$ cat src/rtl/cpu_pkg.sv
// Shared CPU definitions: instruction word type, MIPS field bit positions and
// packed R-type / I-type views of the word.
package cpu_pkg;

  localparam int INSTR_W = 32;

  typedef logic [INSTR_W-1:0] instr_t;

  localparam int OPC_HI   = 31;
  localparam int OPC_LO   = 26;
  localparam int RS_HI    = 25;
  localparam int RS_LO    = 21;
  localparam int RT_HI    = 20;
  localparam int RT_LO    = 16;
  localparam int RD_HI    = 15;
  localparam int RD_LO    = 11;
  localparam int SHAMT_HI = 10;
  localparam int SHAMT_LO = 6;
  localparam int FUNCT_HI = 5;
  localparam int FUNCT_LO = 0;
  localparam int IMM_HI   = 15;
  localparam int IMM_LO   = 0;

  typedef struct packed {
    logic [5:0] opcode;
    logic [4:0] rs;
    logic [4:0] rt;
    logic [4:0] rd;
    logic [4:0] shamt;
    logic [5:0] funct;
  } rtype_t;

  typedef struct packed {
    logic [5:0]  opcode;
    logic [4:0]  rs;
    logic [4:0]  rt;
    logic [15:0] imm;
  } itype_t;

endpackage

$ cat src/rtl/instruction_reg_if.sv
// Fetch-side bus of the instruction register: capture request in, stored
// word and its pre-sliced fields out.
interface instruction_reg_if #(
  parameter int IW = 32
);
  logic          load_ir;
  logic [IW-1:0] instruction;
  logic [IW-1:0] instr_all;
  logic [4:0]    instr_25_21;
  logic [4:0]    instr_20_16;
  logic [15:0]   instr_15_0;
  logic [5:0]    instr_31_26;
  logic [4:0]    instr_15_11;
  logic [4:0]    instr_10_6;
  logic [5:0]    instr_5_0;
  logic          ir_valid;

  modport master (
    output load_ir, instruction,
    input  instr_all, instr_25_21, instr_20_16, instr_15_0,
           instr_31_26, instr_15_11, instr_10_6, instr_5_0, ir_valid
  );

  modport slave (
    input  load_ir, instruction,
    output instr_all, instr_25_21, instr_20_16, instr_15_0,
           instr_31_26, instr_15_11, instr_10_6, instr_5_0, ir_valid
  );
endinterface

$ cat src/rtl/instr_fields.sv
// Purely combinational MIPS field slicer; shared with the decoder so both
// agree on the bit positions kept in cpu_pkg.
module instr_fields
  import cpu_pkg::*;
(
  input  instr_t      ir,
  output logic [5:0]  opcode,
  output logic [4:0]  rs,
  output logic [4:0]  rt,
  output logic [4:0]  rd,
  output logic [4:0]  shamt,
  output logic [5:0]  funct,
  output logic [15:0] imm
);

  rtype_t r_view;
  itype_t i_view;

  // R- and I-type share opcode/rs/rt, so rs/rt come from the R view and
  // only the immediate needs the I view.
  assign r_view = rtype_t'(ir);
  assign i_view = itype_t'(ir);

  assign opcode = r_view.opcode;
  assign rs     = r_view.rs;
  assign rt     = r_view.rt;
  assign rd     = r_view.rd;
  assign shamt  = r_view.shamt;
  assign funct  = r_view.funct;
  assign imm    = i_view.imm;

endmodule

$ cat src/rtl/instruction_reg.sv
// Multicycle-CPU instruction register: captures the fetched word on load_ir
// and presents it whole and as decoded MIPS fields until the next load.
module instruction_reg
  import cpu_pkg::*;
#(
  parameter int          IW      = 32,
  parameter logic [IW-1:0] RST_VAL = '0
) (
  input logic             clk,
  input logic             reset,
  instruction_reg_if.slave bus
);

  // Field positions are only meaningful for the 32-bit MIPS encoding.
  if (IW != INSTR_W) begin : g_iw_check
    $error("instruction_reg: IW must be 32");
  end

  logic [IW-1:0] ir_q;
  logic          valid_q;

  always_ff @(posedge clk) begin
    if (reset) begin
      ir_q    <= RST_VAL;
      valid_q <= 1'b0;
    end else if (bus.load_ir) begin
      ir_q    <= bus.instruction;
      valid_q <= 1'b1;
    end
  end

  assign bus.instr_all = ir_q;
  assign bus.ir_valid  = valid_q;

  instr_fields u_fields (
    .ir     (ir_q),
    .opcode (bus.instr_31_26),
    .rs     (bus.instr_25_21),
    .rt     (bus.instr_20_16),
    .rd     (bus.instr_15_11),
    .shamt  (bus.instr_10_6),
    .funct  (bus.instr_5_0),
    .imm    (bus.instr_15_0)
  );

endmodule

$ cat src/flat_wrapper.sv
// flat-port wrapper written by rule: the top's interface ports become plain ports
module instruction_reg_flat import cpu_pkg::*;
#(
  parameter int          IW      = 32,
  parameter logic [IW-1:0] RST_VAL = '0
)
  (clk, reset, bus_load_ir, bus_instruction, bus_instr_all, bus_instr_25_21, bus_instr_20_16, bus_instr_15_0, bus_instr_31_26, bus_instr_15_11, bus_instr_10_6, bus_instr_5_0, bus_ir_valid);
  instruction_reg_if #(.IW(IW)) bus_i ();
  input logic clk;
  input logic reset;
  input wire logic [$bits(bus_i.load_ir)-1:0] bus_load_ir;
  input wire logic [$bits(bus_i.instruction)-1:0] bus_instruction;
  output wire logic [$bits(bus_i.instr_all)-1:0] bus_instr_all;
  output wire logic [$bits(bus_i.instr_25_21)-1:0] bus_instr_25_21;
  output wire logic [$bits(bus_i.instr_20_16)-1:0] bus_instr_20_16;
  output wire logic [$bits(bus_i.instr_15_0)-1:0] bus_instr_15_0;
  output wire logic [$bits(bus_i.instr_31_26)-1:0] bus_instr_31_26;
  output wire logic [$bits(bus_i.instr_15_11)-1:0] bus_instr_15_11;
  output wire logic [$bits(bus_i.instr_10_6)-1:0] bus_instr_10_6;
  output wire logic [$bits(bus_i.instr_5_0)-1:0] bus_instr_5_0;
  output wire logic [$bits(bus_i.ir_valid)-1:0] bus_ir_valid;
  assign bus_i.load_ir = bus_load_ir;
  assign bus_i.instruction = bus_instruction;
  assign bus_instr_all = bus_i.instr_all;
  assign bus_instr_25_21 = bus_i.instr_25_21;
  assign bus_instr_20_16 = bus_i.instr_20_16;
  assign bus_instr_15_0 = bus_i.instr_15_0;
  assign bus_instr_31_26 = bus_i.instr_31_26;
  assign bus_instr_15_11 = bus_i.instr_15_11;
  assign bus_instr_10_6 = bus_i.instr_10_6;
  assign bus_instr_5_0 = bus_i.instr_5_0;
  assign bus_ir_valid = bus_i.ir_valid;
  instruction_reg #(.IW(IW), .RST_VAL(RST_VAL)) u_core (.clk(clk), .reset(reset), .bus(bus_i));
endmodule
$ cat config.mk
export PLATFORM = ihp-sg13g2
export DESIGN_NAME = instruction_reg_flat
export DESIGN_NICKNAME = d
export VERILOG_FILES = /design/src/rtl/cpu_pkg.sv /design/src/rtl/instruction_reg_if.sv /design/src/rtl/instr_fields.sv /design/src/rtl/instruction_reg.sv /design/src/flat_wrapper.sv
export SDC_FILE = /design/constraint.sdc
export NUM_CORES = 1
export LEC_CHECK = 0
export ABC_CLOCK_PERIOD_IN_PS = 850
export CELL_PAD_IN_SITES_DETAIL_PLACEMENT = 0
export CELL_PAD_IN_SITES_GLOBAL_PLACEMENT = 1
export CORE_MARGIN = 35
export CORE_UTILIZATION = 45
export DETAILED_ROUTE_END_ITERATION = 8
export DONT_BUFFER_PORTS = 1
export GPL_TIMING_DRIVEN = 0
export PLACE_DENSITY_LB_ADDON = 0.25
export SYNTH_ARGS = -nofsm -noshare
export SYNTH_HDL_FRONTEND = slang
export SYNTH_SLANG_ARGS = --single-unit
export TNS_END_PERCENT = 5
$ cat constraint.sdc
create_clock -name clk -period 0.85 [get_ports clk]
set_input_delay 0.17 -clock clk [delete_from_list [all_inputs] [get_ports clk]]
set_output_delay 0.17 -clock clk [all_outputs]
set_load 0.03 [all_outputs]
# --- Yosys cells after proc, flatten, opt, wreduce, memory -nomap -nowiden ---
# Cells that the tools add are included.
word_totals:
  ff_bits: 33
  inputBits: 35
  output_inout_bits: 81
  word_cells: 2

# --- Logic depth before layout (Yosys ltp) ---
# Gate-level depths: netlist of run 1.
depth:
  depth_word: 0
  mapped_depth: 4
  depth_no_buf: 2

# --- Cells and area by module ---
# Synthesis of run 1 repeated with hierarchy kept, for this count alone.
unflattened:
  hier_cells: 191
  area_unflattened_um2: 3166.1
modules_own_cells:
  columns: ["module", "instances", "cells_each", "area_each_um2", "seq_area_each_um2"]
  rows:
  - ["instruction_reg", 1, 143, 2817.8, 1616.6]
  - ["instr_fields", 1, 48, 348.4, 0.0]

# --- Worst setup path after synthesis of run 1 ---
# Ideal clock, no wire load.
synth_timing:
  kind: "register -> output"
  startpoint: "register u_core.ir_q[10] (netlist: u_core.bus.instr_all[10])"
  endpoint: "output port bus_instr_15_0[10]"
  arrival_time_ps: 438
  required_time_ps: 680
  slack_ps: 242
  stages_incl_launch_ff: 2
  path_buffers: 1
  cell_sequence: "dfrbpq_1 buf_1"
synth_lines:
  columns: ["element", "line_no", "rtl"]
  rows:
  - ["from (decl)", "instruction_reg.sv:19", "logic [IW-1:0] ir_q;"]
  - ["from (signal assigned)", "instruction_reg.sv:27", "ir_q <= bus.instruction;"]
  - ["to (decl)", "flat_wrapper.sv:16", "output wire logic [$bits(bus_i.instr_15_0)-1:0] bus_instr_15_0;"]
# No word-level cell between the ends.

# --- Final worst setup path of run 1 ---
layout_timing:
  startpoint: "register u_core.ir_q[6] (netlist: u_core.bus.instr_all[6])"
  endpoint: "output port bus_instr_all[6]"
layout_lines:
  columns: ["element", "line_no", "rtl"]
  rows:
  - ["to (decl)", "flat_wrapper.sv:13", "output wire logic [$bits(bus_i.instr_all)-1:0] bus_instr_all;"]
# No word-level cell between the ends.

==> flow_summary.ini, run 1 <==
[floorplan]
num_rows = 21
core_area_um2 = 6630
floorplan.die.height_um = 154
die_width_um = 154
nWellTaps = 0
io_pins = 116
die_area_um2 = 23700
start_util = 0.478

[detailed_routing]
routed-wl-metal3_mm = 3.91
via_count = 1213
highest_routed_layer = Metal4
ratio_of_routed_vias_to_standard_cells = 4.87
post_drt_wl_per_cell_um = 35.1
remaining_antenna_violation_count_after_routing = 0
routed_wirelength_mm = 8.75
detail_route.drc_violations = 0
drtIter0Drc = 41
drt-pass1-iter-count = 4
routedLengthmetal2_mm = 4.80
route.metal4.wl_um = 33

[global_route]
groute.usage.overall = 0.0489
pin_count_of_the_biggest_net_entering_global_routing = 9
grt_pass1_wl_mm = 11.9
antenna_violations_before_repair = 0
overall_overflow_remaining_after_global_route = 0
first_global_vias = 1297

[synth]
ys_ff_latch = 33
synth.avg_cell_area_um2 = 16.6
syn-instance-count = 191
synth.yosys.seq_area_share = 0.511
ys.warnings.count = 1
synth.cell_area_um2 = 3170
synthDistinctLibCells = 12

[timing]
finalSetupViolCount = 0
timing.setup.tns_ns = 0
min_period_over_period = 0.932
post-route-min-period_ns = 0.792
rsz0062_at_grt = no
clock_skew_ns = 0
final-max-slew-violation-count = 0
fin_hold_ws_ns = 0.0603
max_freq_mhz = 1260
worst_slew_margin_rel = 0.902
hold_viol_final = 0
pins_over_their_fanout_limit = 0
max_slew.worst_pin.slew_ns = 0.245

[clock_network]
tritoncts.num_buffers = 9
cts.htree.levels = 3
cts_max_path_buffers = 2
cts_tree = done
cts.clk_slew.worst_paths_ns = 0.04
clkSinkCount = 33
worst_skew_pair.late_latency_ns = 0.22
ctsRootBufferMaster = sg13g2_buf_4

[worst_setup_path]
endpoint_kind = output pin
worst_setup_path_start_kind = flip-flop
crit_buf_inv = 1
cpMaxStageDelayCell = sg13g2_dfrbpq_2
worstPathMaxFanout = 4
crit_chain = buf_2
critical-path-max-stage-delay_ns = 0.25
worst_path_dominant_cell_family = flip-flops
wp_data_arrival_ns = 0.62
worstPathRequired_ns = 0.68
ws_path_type = reg -> out

[placed_design]
placed_cell_area_um2 = 3470
dpl.hpwl_mm = 7.58
place.gp.congestion = 0.598
numPortBuffers = 0

[job]
maxCapViolCount = 0

[pwr]
power.density_cell_area_nw_per_um2 = 940
seq_power_share = 0.660
combinationalPowerShare = 0.118
p_int_w = 0.00280
switching_part_of_the_total = 0.214
ir_worst_vdd_mv = 6.42
p_clk_frac = 0.222
power.leakage_nw = 197
power.switching_w = 0.000761

[final_layout]
post-route-cell-area_um2 = 3790
utilization = 0.571
area.growth.synth_to_final_pct = 19.6
diodes = 0
layout-drive-gt1-share = 0.486
final_nets = 279

[run_status]
outcome = finished clean

[min_path]
min-delay-path-class = in -> reg
## per-layer routing
metal	vias to the layer above	GRT usage
Metal5	-	0
Metal4	0	0
Metal3	7	0.0794
Metal2	546	0.120
Metal1	660	-
## synth_stat cells
library cell,instances,area (um^2)
sg13g2_buf_1,48,348
sg13g2_dfrbpq_1,33,1620
sg13g2_nand2_1,32,232
sg13g2_nand2b_1,32,290
sg13g2_a21oi_2,20,290
sg13g2_a21oi_1,12,109
sg13g2_buf_2,4,36.3
sg13g2_buf_16,3,136
sg13g2_buf_8,3,70.8
sg13g2_nor2_1,2,14.5
sg13g2_buf_4,1,14.5
sg13g2_tiehi,1,7.26
## power by group through the flow
stage          sequential (W)  combinational, W  clock, W
3_3_place_gp          0.00235          0.000384         0
2_1_floorplan         0.00232          0.000333         0
3_5_place_dp          0.00235          0.000400         0
6_report              0.00235          0.000418  0.000791
4_1_cts               0.00235          0.000418  0.000823
5_1_grt               0.00236          0.000453  0.000883
## repair_timing
action                                  in CTS  in global routing
setup buffers                                0                  0
gates resized for setup                     65                 16
hold buffers                                 0                  0
endpoints found under the setup margin      74                 18
## stage by stage
| step | worst slack, ns | total power [W] | cells |
|---|---|---|---|
| after floorplan | 0.242 | 0.00265 | 223 |
| after global placement | 0.178 | 0.00273 | 223 |
| after detailed placement | -0.316 | 0.00275 | 233 |
| after CTS | -0.0735 | 0.00359 | 249 |
| after global routing | 0.0103 | 0.00370 | 249 |
| final | 0.0579 | 0.00356 | 249 |
## area by class of cell
class / count / area [um^2]
sequential: 33 / 1670
buffer: 59 / 693
multi-input combinational: 98 / 936
clock buffer: 9 / 131
timing repair buffer: 10 / 74.4
clock inverter: 7 / 38.1
tie: 33 / 240
fill: 386 / 2840
## cells by family after synthesis
group,synth area share
AO/OA/AOI/OAI,0.126
AND/OR/NAND/NOR,0.170
buffers and inverters,0.191
flip-flops,0.511
other,0.00229
## placed cells by master (no fill, tap or decap)
| cell type | instances |
|---|---|
| sg13g2_buf_2 | 53 |
| sg13g2_tiehi | 33 |
| sg13g2_nand2_1 | 32 |
| sg13g2_nand2b_1 | 32 |
| sg13g2_dfrbpq_2 | 32 |
| sg13g2_a21oi_2 | 20 |
| sg13g2_a21oi_1 | 12 |
| sg13g2_buf_4 | 10 |
| sg13g2_buf_1 | 9 |
| sg13g2_inv_1 | 7 |
| sg13g2_buf_16 | 3 |
| sg13g2_buf_8 | 3 |
| sg13g2_nor2_1 | 2 |
| sg13g2_dfrbpq_1 | 1 |
## worst paths after layout
path	start	end	slack, ns	depth (start not counted)
min	bus_instruction[31]	u_core.bus.instr_all[31]$_SDFFE_PP0P_	0.06	2
max	u_core.bus.instr_all[6]$_SDFFE_PP0P_	bus_instr_all[6]	0.06	1
min reg2reg	u_core.bus.instr_all[31]$_SDFFE_PP0P_	u_core.bus.instr_all[31]$_SDFFE_PP0P_	0.37	2
max reg2reg	u_core.bus.instr_all[28]$_SDFFE_PP0P_	u_core.bus.instr_all[28]$_SDFFE_PP0P_	0.30	2
## registers in the layout (all words and copies together) (netlist names)
register / cells
u_core.bus.ir_valid: 1
u_core.bus.instr_all: 32
(Power assumes the default switching activity.)
==> run 2, diff against run 1 <==
--- a/config.mk
+++ b/config.mk
@@ -5,15 +5,16 @@
 export SDC_FILE = /design/constraint.sdc
 export NUM_CORES = 1
 export LEC_CHECK = 0
+export ABC_AREA = 1
 export ABC_CLOCK_PERIOD_IN_PS = 850
 export CELL_PAD_IN_SITES_DETAIL_PLACEMENT = 0
 export CELL_PAD_IN_SITES_GLOBAL_PLACEMENT = 1
 export CORE_MARGIN = 35
-export CORE_UTILIZATION = 45
+export CORE_UTILIZATION = 49
 export DETAILED_ROUTE_END_ITERATION = 8
 export DONT_BUFFER_PORTS = 1
 export GPL_TIMING_DRIVEN = 0
-export PLACE_DENSITY_LB_ADDON = 0.25
+export PLACE_DENSITY = 0.93
 export SYNTH_ARGS = -nofsm -noshare
 export SYNTH_HDL_FRONTEND = slang
 export SYNTH_SLANG_ARGS = --single-unit
==> flow_summary.ini, run 2 <==
[global_route]
grt_pass1_wl_mm = 13.4
antenna_violations_before_repair = 0
groute.usage.overall = 0.0503
pin_count_of_the_biggest_net_entering_global_routing = 9
first_global_vias = 1579
overall_overflow_remaining_after_global_route = 0

[clock_network]
tritoncts.num_buffers = 9
cts_tree = done
cts.repair_timing.setup_buffer_count = 0
cts.htree.levels = 3
ctsRootBufferMaster = sg13g2_buf_4
clkSinkCount = 33
worst_skew_pair.late_latency_ns = 0.22
cts.clk_slew.worst_paths_ns = 0.04
cts_max_path_buffers = 2

[floorplan]
die_width_um = 159
num_rows = 22
core_area_um2 = 7420
nWellTaps = 0
die_area_um2 = 25400
floorplan.die.height_um = 159
io_pins = 116
start_util = 0.528

[timing]
pins_over_their_fanout_limit = 0
final-max-slew-violation-count = 0
max_slew.worst_pin.slew_ns = 0.264
clock_skew_ns = 0
min_period_over_period = 0.939
hold_viol_final = 0
finalSetupViolCount = 0
max_freq_mhz = 1250
rsz0062_at_grt = no
post-route-min-period_ns = 0.798
worst_slew_margin_rel = 0.895

[final_layout]
area.growth.synth_to_final_pct = 16.0
largest_register_ffs = 32
instances_no_fill = 346
layout.cells.most_common_list = sg13g2_inv_1 (72), sg13g2_nand2_1 (67), sg13g2_buf_2 (51)
layout-drive-gt1-share = 0.462
diodes = 0
mostFrequentLayoutCell = sg13g2_inv_1
final_nets = 376
post-route-cell-area_um2 = 4550

[placed_design]
dpl.hpwl_mm = 7.97
numPortBuffers = 0
placed_cell_area_um2 = 4220
place.gp.congestion = 0.556
numPlacedInstances = 329

[run_status]
outcome = finished clean

[synth]
synth.cell_area_um2 = 3920
yosys_most_used_dff = sg13g2_dfrbpq_1
list_of_most_frequent_post_synthesis_cells = sg13g2_nand2_1 (67), sg13g2_inv_1 (65), sg13g2_buf_1 (48)
synthDistinctLibCells = 13
ys.warnings.count = 1
synth.top_cells.by_area = sg13g2_dfrbpq_1 (41%), sg13g2_nand2_1 (12%), sg13g2_nor2b_2 (9.7%), sg13g2_inv_1 (9.0%), sg13g2_buf_1 (8.9%)
ys_ff_latch = 33
synth.yosys.seq_area_share = 0.412
synthDominantCellAreaShare = 0.412
synth.avg_cell_area_um2 = 13.6
yosys.area.top_type = sg13g2_dfrbpq_1
syn-instance-count = 288
yosys.cell_count.top_type = sg13g2_nand2_1

[worst_setup_path]
endpoint_kind = output pin
r2r-start = u_core.bus.instr_all[1]$_SDFFE_PP0P_
worst-path-stages = 1
crit_buf_inv = 1
worst_path_dominant_cell_family = flip-flops
worst_setup_path_start_kind = flip-flop
cpMaxStageDelayCell = sg13g2_dfrbpq_2
critical-path-max-stage-delay_ns = 0.25
worstPathMaxFanout = 4
worstPathRequired_ns = 0.68
rr_endpoint = u_core.bus.instr_all[1]$_SDFFE_PP0P_
r2r_cells = 3
endpoint = bus_instr_all[10]
ff2ff_setup_slack_ns = 0.28
crit_chain = buf_2
ws_path_type = reg -> out
wp_data_arrival_ns = 0.63
startpoint = u_core.bus.instr_all[10]$_SDFFE_PP0P_

[detailed_routing]
drtIter0Drc = 70
ratio_of_routed_vias_to_standard_cells = 4.31
remaining_antenna_violation_count_after_routing = 0
post_drt_wl_per_cell_um = 27.2
drt-pass1-iter-count = 4
via_count = 1491
routed_wirelength_mm = 9.42
detail_route.drc_violations = 0

[pwr]
ir_worst_vdd_mv = 10.4
power.leakage_nw = 212
power.density_cell_area_nw_per_um2 = 852
post-layout-total-power_w = 0.00388

[job]
maxCapViolCount = 0

[min_path]
min-delay-path-class = in -> reg
[run 2: cell types whose count changed after synthesis, moves of 4 or more]
cell and change:
sg13g2_a21oi_1 -11, sg13g2_a21oi_2 -20, sg13g2_buf_16 +4, sg13g2_inv_1 +65, sg13g2_nand2_1 +35, sg13g2_nand2_2 +29, sg13g2_nand2b_1 -32, sg13g2_nor2b_2 +30
[run 2: stage by stage]
stage	utilization	setup WS (ns)	hold slack [ns]	TNS, ns
final	0.613	0.0519	0.0772	0
after global placement	0.560	0.178	0.227	0
after global routing	0.613	0.00151	0.0688	0
after CTS	0.613	0.0353	0.0710	0
after detailed placement	0.568	-0.0380	0.230	-0.444
after floorplan	-	0.243	0.223	0
[run 2: cell families after synthesis]
family / Yosys count / share of synthesized area
buffers and inverters: 125 / 0.278
other: 1 / 0.00185
AND/OR/NAND/NOR: 128 / 0.306
flip-flops: 33 / 0.412
AO/OA/AOI/OAI: 1 / 0.00231
[run 2: timing repair]
action,in CTS,in global routing
gates resized for setup,80,0
hold buffers,1,0
setup endpoints to repair,48,0
endpoints found under the hold margin,1,0
[run 2: metal layers]
metal / GRT usage / up-vias / wire [um]
Metal3: 0.0819 / 6 / 4210
Metal2: 0.124 / 630 / 5200
Metal4: 0 / 0 / 14
Metal5: 0 / - / 0
Metal1: - / 855 / -
[run 2: how the worst min path moves through the flow]
| stage | start | depth (start not counted) | slack [ns] | end |
|---|---|---|---|---|
| after floorplan | reset | 1 | 0.22 | u_core.bus.ir_valid$_SDFFE_PP0P_ |
| after global placement | reset | 1 | 0.23 | u_core.bus.ir_valid$_SDFFE_PP0P_ |
| after detailed placement | reset | 1 | 0.23 | u_core.bus.ir_valid$_SDFFE_PP0P_ |
| after CTS | reset | 3 | 0.07 | u_core.bus.instr_all[28]$_SDFFE_PP0P_ |
| after global routing | reset | 3 | 0.07 | u_core.bus.instr_all[28]$_SDFFE_PP0P_ |
| final | reset | 3 | 0.08 | u_core.bus.instr_all[28]$_SDFFE_PP0P_ |
[run 2: layout make-up]
class,instances,area [um^2]
tie,33,240
timing repair buffer,10,81.6
clock buffer,9,131
sequential,33,1670
fill,412,2870
buffer,58,780
clock inverter,7,38.1
inverter,67,396
multi-input combinational,129,1210
[run 2: power breakdown]
| group | internal [W] | switching [W] | total, W |
|---|---|---|---|
| logic | 0.000288 | 0.000366 | 0.000654 |
| clock network | 0.000412 | 0.000397 | 0.000810 |
| registers | 0.00225 | 0.000167 | 0.00241 |
| total | 0.00295 | 0.000930 | 0.00388 |
==> run 3, diff against run 2 <==
--- a/config.mk
+++ b/config.mk
@@ -15,6 +15,7 @@
 export DONT_BUFFER_PORTS = 1
 export GPL_TIMING_DRIVEN = 0
 export PLACE_DENSITY = 0.93
+export SKIP_LAST_GASP = 1
 export SYNTH_ARGS = -nofsm -noshare
 export SYNTH_HDL_FRONTEND = slang
 export SYNTH_SLANG_ARGS = --single-unit
==> constraint.sdc (replaced) <==
create_clock -name clk -period 0.85 [get_ports clk]
set_input_delay 0.1275 -clock clk [delete_from_list [all_inputs] [get_ports clk]]
set_output_delay 0.1275 -clock clk [all_outputs]
set_load 0.03 [all_outputs]
==> flow_summary.ini, run 3 (synthesis gave the netlist of run 2 again) <==
[placed_design]
numPlacedInstances = 329
dpl.hpwl_mm = 7.97
place_ws_ns = 0.00452
place.gp.congestion = 0.556
numPortBuffers = 0

[pwr]
p_int_w = 0.00291
ir_worst_vdd_mv = 10.7
power.density_cell_area_nw_per_um2 = 854
p_clk_frac = 0.210
power.leakage_nw = 213
seq_power_share = 0.622
power.switching_w = 0.000918
combinationalPowerShare = 0.168
switching_part_of_the_total = 0.240

[floorplan]
nWellTaps = 0
die_width_um = 159
die_area_um2 = 25400
start_util = 0.528
io_pins = 116
num_rows = 22
floorplan.die.height_um = 159
core_area_um2 = 7420

[detailed_routing]
ratio_of_routed_vias_to_standard_cells = 4.32
post_drt_wl_per_cell_um = 26.6
routed_wirelength_mm = 9.21
remaining_antenna_violation_count_after_routing = 0
routedLengthmetal2_mm = 5.01
route.metal4.wl_um = 20
detail_route.drc_violations = 0
routed-wl-metal3_mm = 4.18
drtIter0Drc = 60
via_count = 1494
drt-pass1-iter-count = 4

[timing]
worst_slew_margin_rel = 0.896
hold_viol_final = 0
finalSetupViolCount = 0
pins_over_their_fanout_limit = 0
min_period_over_period = 0.996
max_freq_mhz = 1180
layout_setup_ws_ns = 0.00366
clock_skew_ns = 0
fin_hold_ws_ns = 0.0346
rsz0062_at_grt = yes
post-route-min-period_ns = 0.846
final-max-slew-violation-count = 0
max_slew.worst_pin.slew_ns = 0.260

[worst_setup_path]
crit_buf_inv = 1
worst_setup_path_start_kind = flip-flop
crit_chain = buf_1
ws_path_type = reg -> out
cpMaxStageDelayCell = sg13g2_dfrbpq_1
critical-path-max-stage-delay_ns = 0.29
wp_data_arrival_ns = 0.72
worstPathMaxFanout = 3
worstPathRequired_ns = 0.72
endpoint_kind = output pin
worst_path_dominant_cell_family = flip-flops

[final_layout]
largest_register_ffs = 32
instances_no_fill = 346
layout.cells.most_common_list = sg13g2_inv_1 (72), sg13g2_nand2_1 (67), sg13g2_buf_2 (41)
mostFrequentLayoutCell = sg13g2_inv_1
final_nets = 376
layout-drive-gt1-share = 0.350
diodes = 0
area.growth.synth_to_final_pct = 14.2
num-fill-cells = 421

[job]
maxCapViolCount = 0

[clock_network]
cts_tree = done
cts.repair_timing.setup_buffer_count = 0
tritoncts.num_buffers = 9
worst_skew_pair.late_latency_ns = 0.22
cts.htree.levels = 3
cts.clk_slew.worst_paths_ns = 0.04
ctsRootBufferMaster = sg13g2_buf_4
clkSinkCount = 33
cts_max_path_buffers = 2

[global_route]
overall_overflow_remaining_after_global_route = 0
grt_pass1_wl_mm = 13.2
first_global_vias = 1587
groute.usage.overall = 0.0493
pin_count_of_the_biggest_net_entering_global_routing = 9
antenna_violations_before_repair = 0

[min_path]
min-delay-path-class = in -> reg

[run_status]
outcome = finished clean
run 3: path summary, 6_finish.rpt:
kind,depth (start not counted),startpoint,slack [ns],to
worst max-delay path,1,u_core.bus.instr_all[31]$_SDFFE_PP0P_,0.004,bus_instr_all[31]
worst min-delay path,3,reset,0.03,u_core.bus.instr_all[28]$_SDFFE_PP0P_
worst max register to register,3,u_core.bus.instr_all[8]$_SDFFE_PP0P_,0.21,u_core.bus.instr_all[8]$_SDFFE_PP0P_
worst min register to register,2,u_core.bus.ir_valid$_SDFFE_PP0P_,0.41,u_core.bus.ir_valid$_SDFFE_PP0P_
run 3: layout make-up:
type	count	area, um^2	share of cell area
Clock buffer	9	131	0.0292
Tie cell	33	240	0.0535
Sequential cell	33	1620	0.362
Inverter	67	396	0.0883
Clock inverter	7	38.1	0.00851
Buffer	58	762	0.170
Timing Repair Buffer	10	81.6	0.0182
Multi-Input combinational cell	129	1210	0.270
run 3: power groups by stage:
stage / sequential [W] / clock, W / combinational [W]
finish: 0.00238 / 0.000803 / 0.000643
global route: 0.00239 / 0.000891 / 0.000698
CTS: 0.00238 / 0.000834 / 0.000632
detailed placement: 0.00240 / 0 / 0.000623
global placement: 0.00240 / 0 / 0.000606
floorplan: 0.00236 / 0 / 0.000538
run 3: worst register-to-register path: stages (launching register included):
cell	delay, ns
sg13g2_dfrbpq_1	0.30
sg13g2_inv_1	0.08
sg13g2_nand2_2	0.04
sg13g2_nor2b_2	0.10
run 3: repair_timing:
action / CTS / global route
setup endpoints to repair: 48 / 46
resized for setup: 6 / 35
hold buffers: 1 / 0
endpoints found under the hold margin: 1 / 0
gates cloned: 0 / 0
run 3: per-layer routing:
metal   vias to the layer above  track usage  share of wire
Metal2                      625        0.120           0.54
Metal4                        0            0         0.0022
Metal3                       10       0.0816           0.45
Metal5                        -            0              0
Metal1                      859            -              -
run 3: per-stage QoR:
step	instance area, um^2	util	setup TNS [ns]	power [W]
finish	4480	0.603	0	0.00382
global placement	4150	0.560	0	0.00301
CTS	4420	0.595	-0.888	0.00385
detailed placement	4220	0.568	0	0.00303
global route	4480	0.603	-1.19	0.00398
floorplan	4150	-	0	0.00290
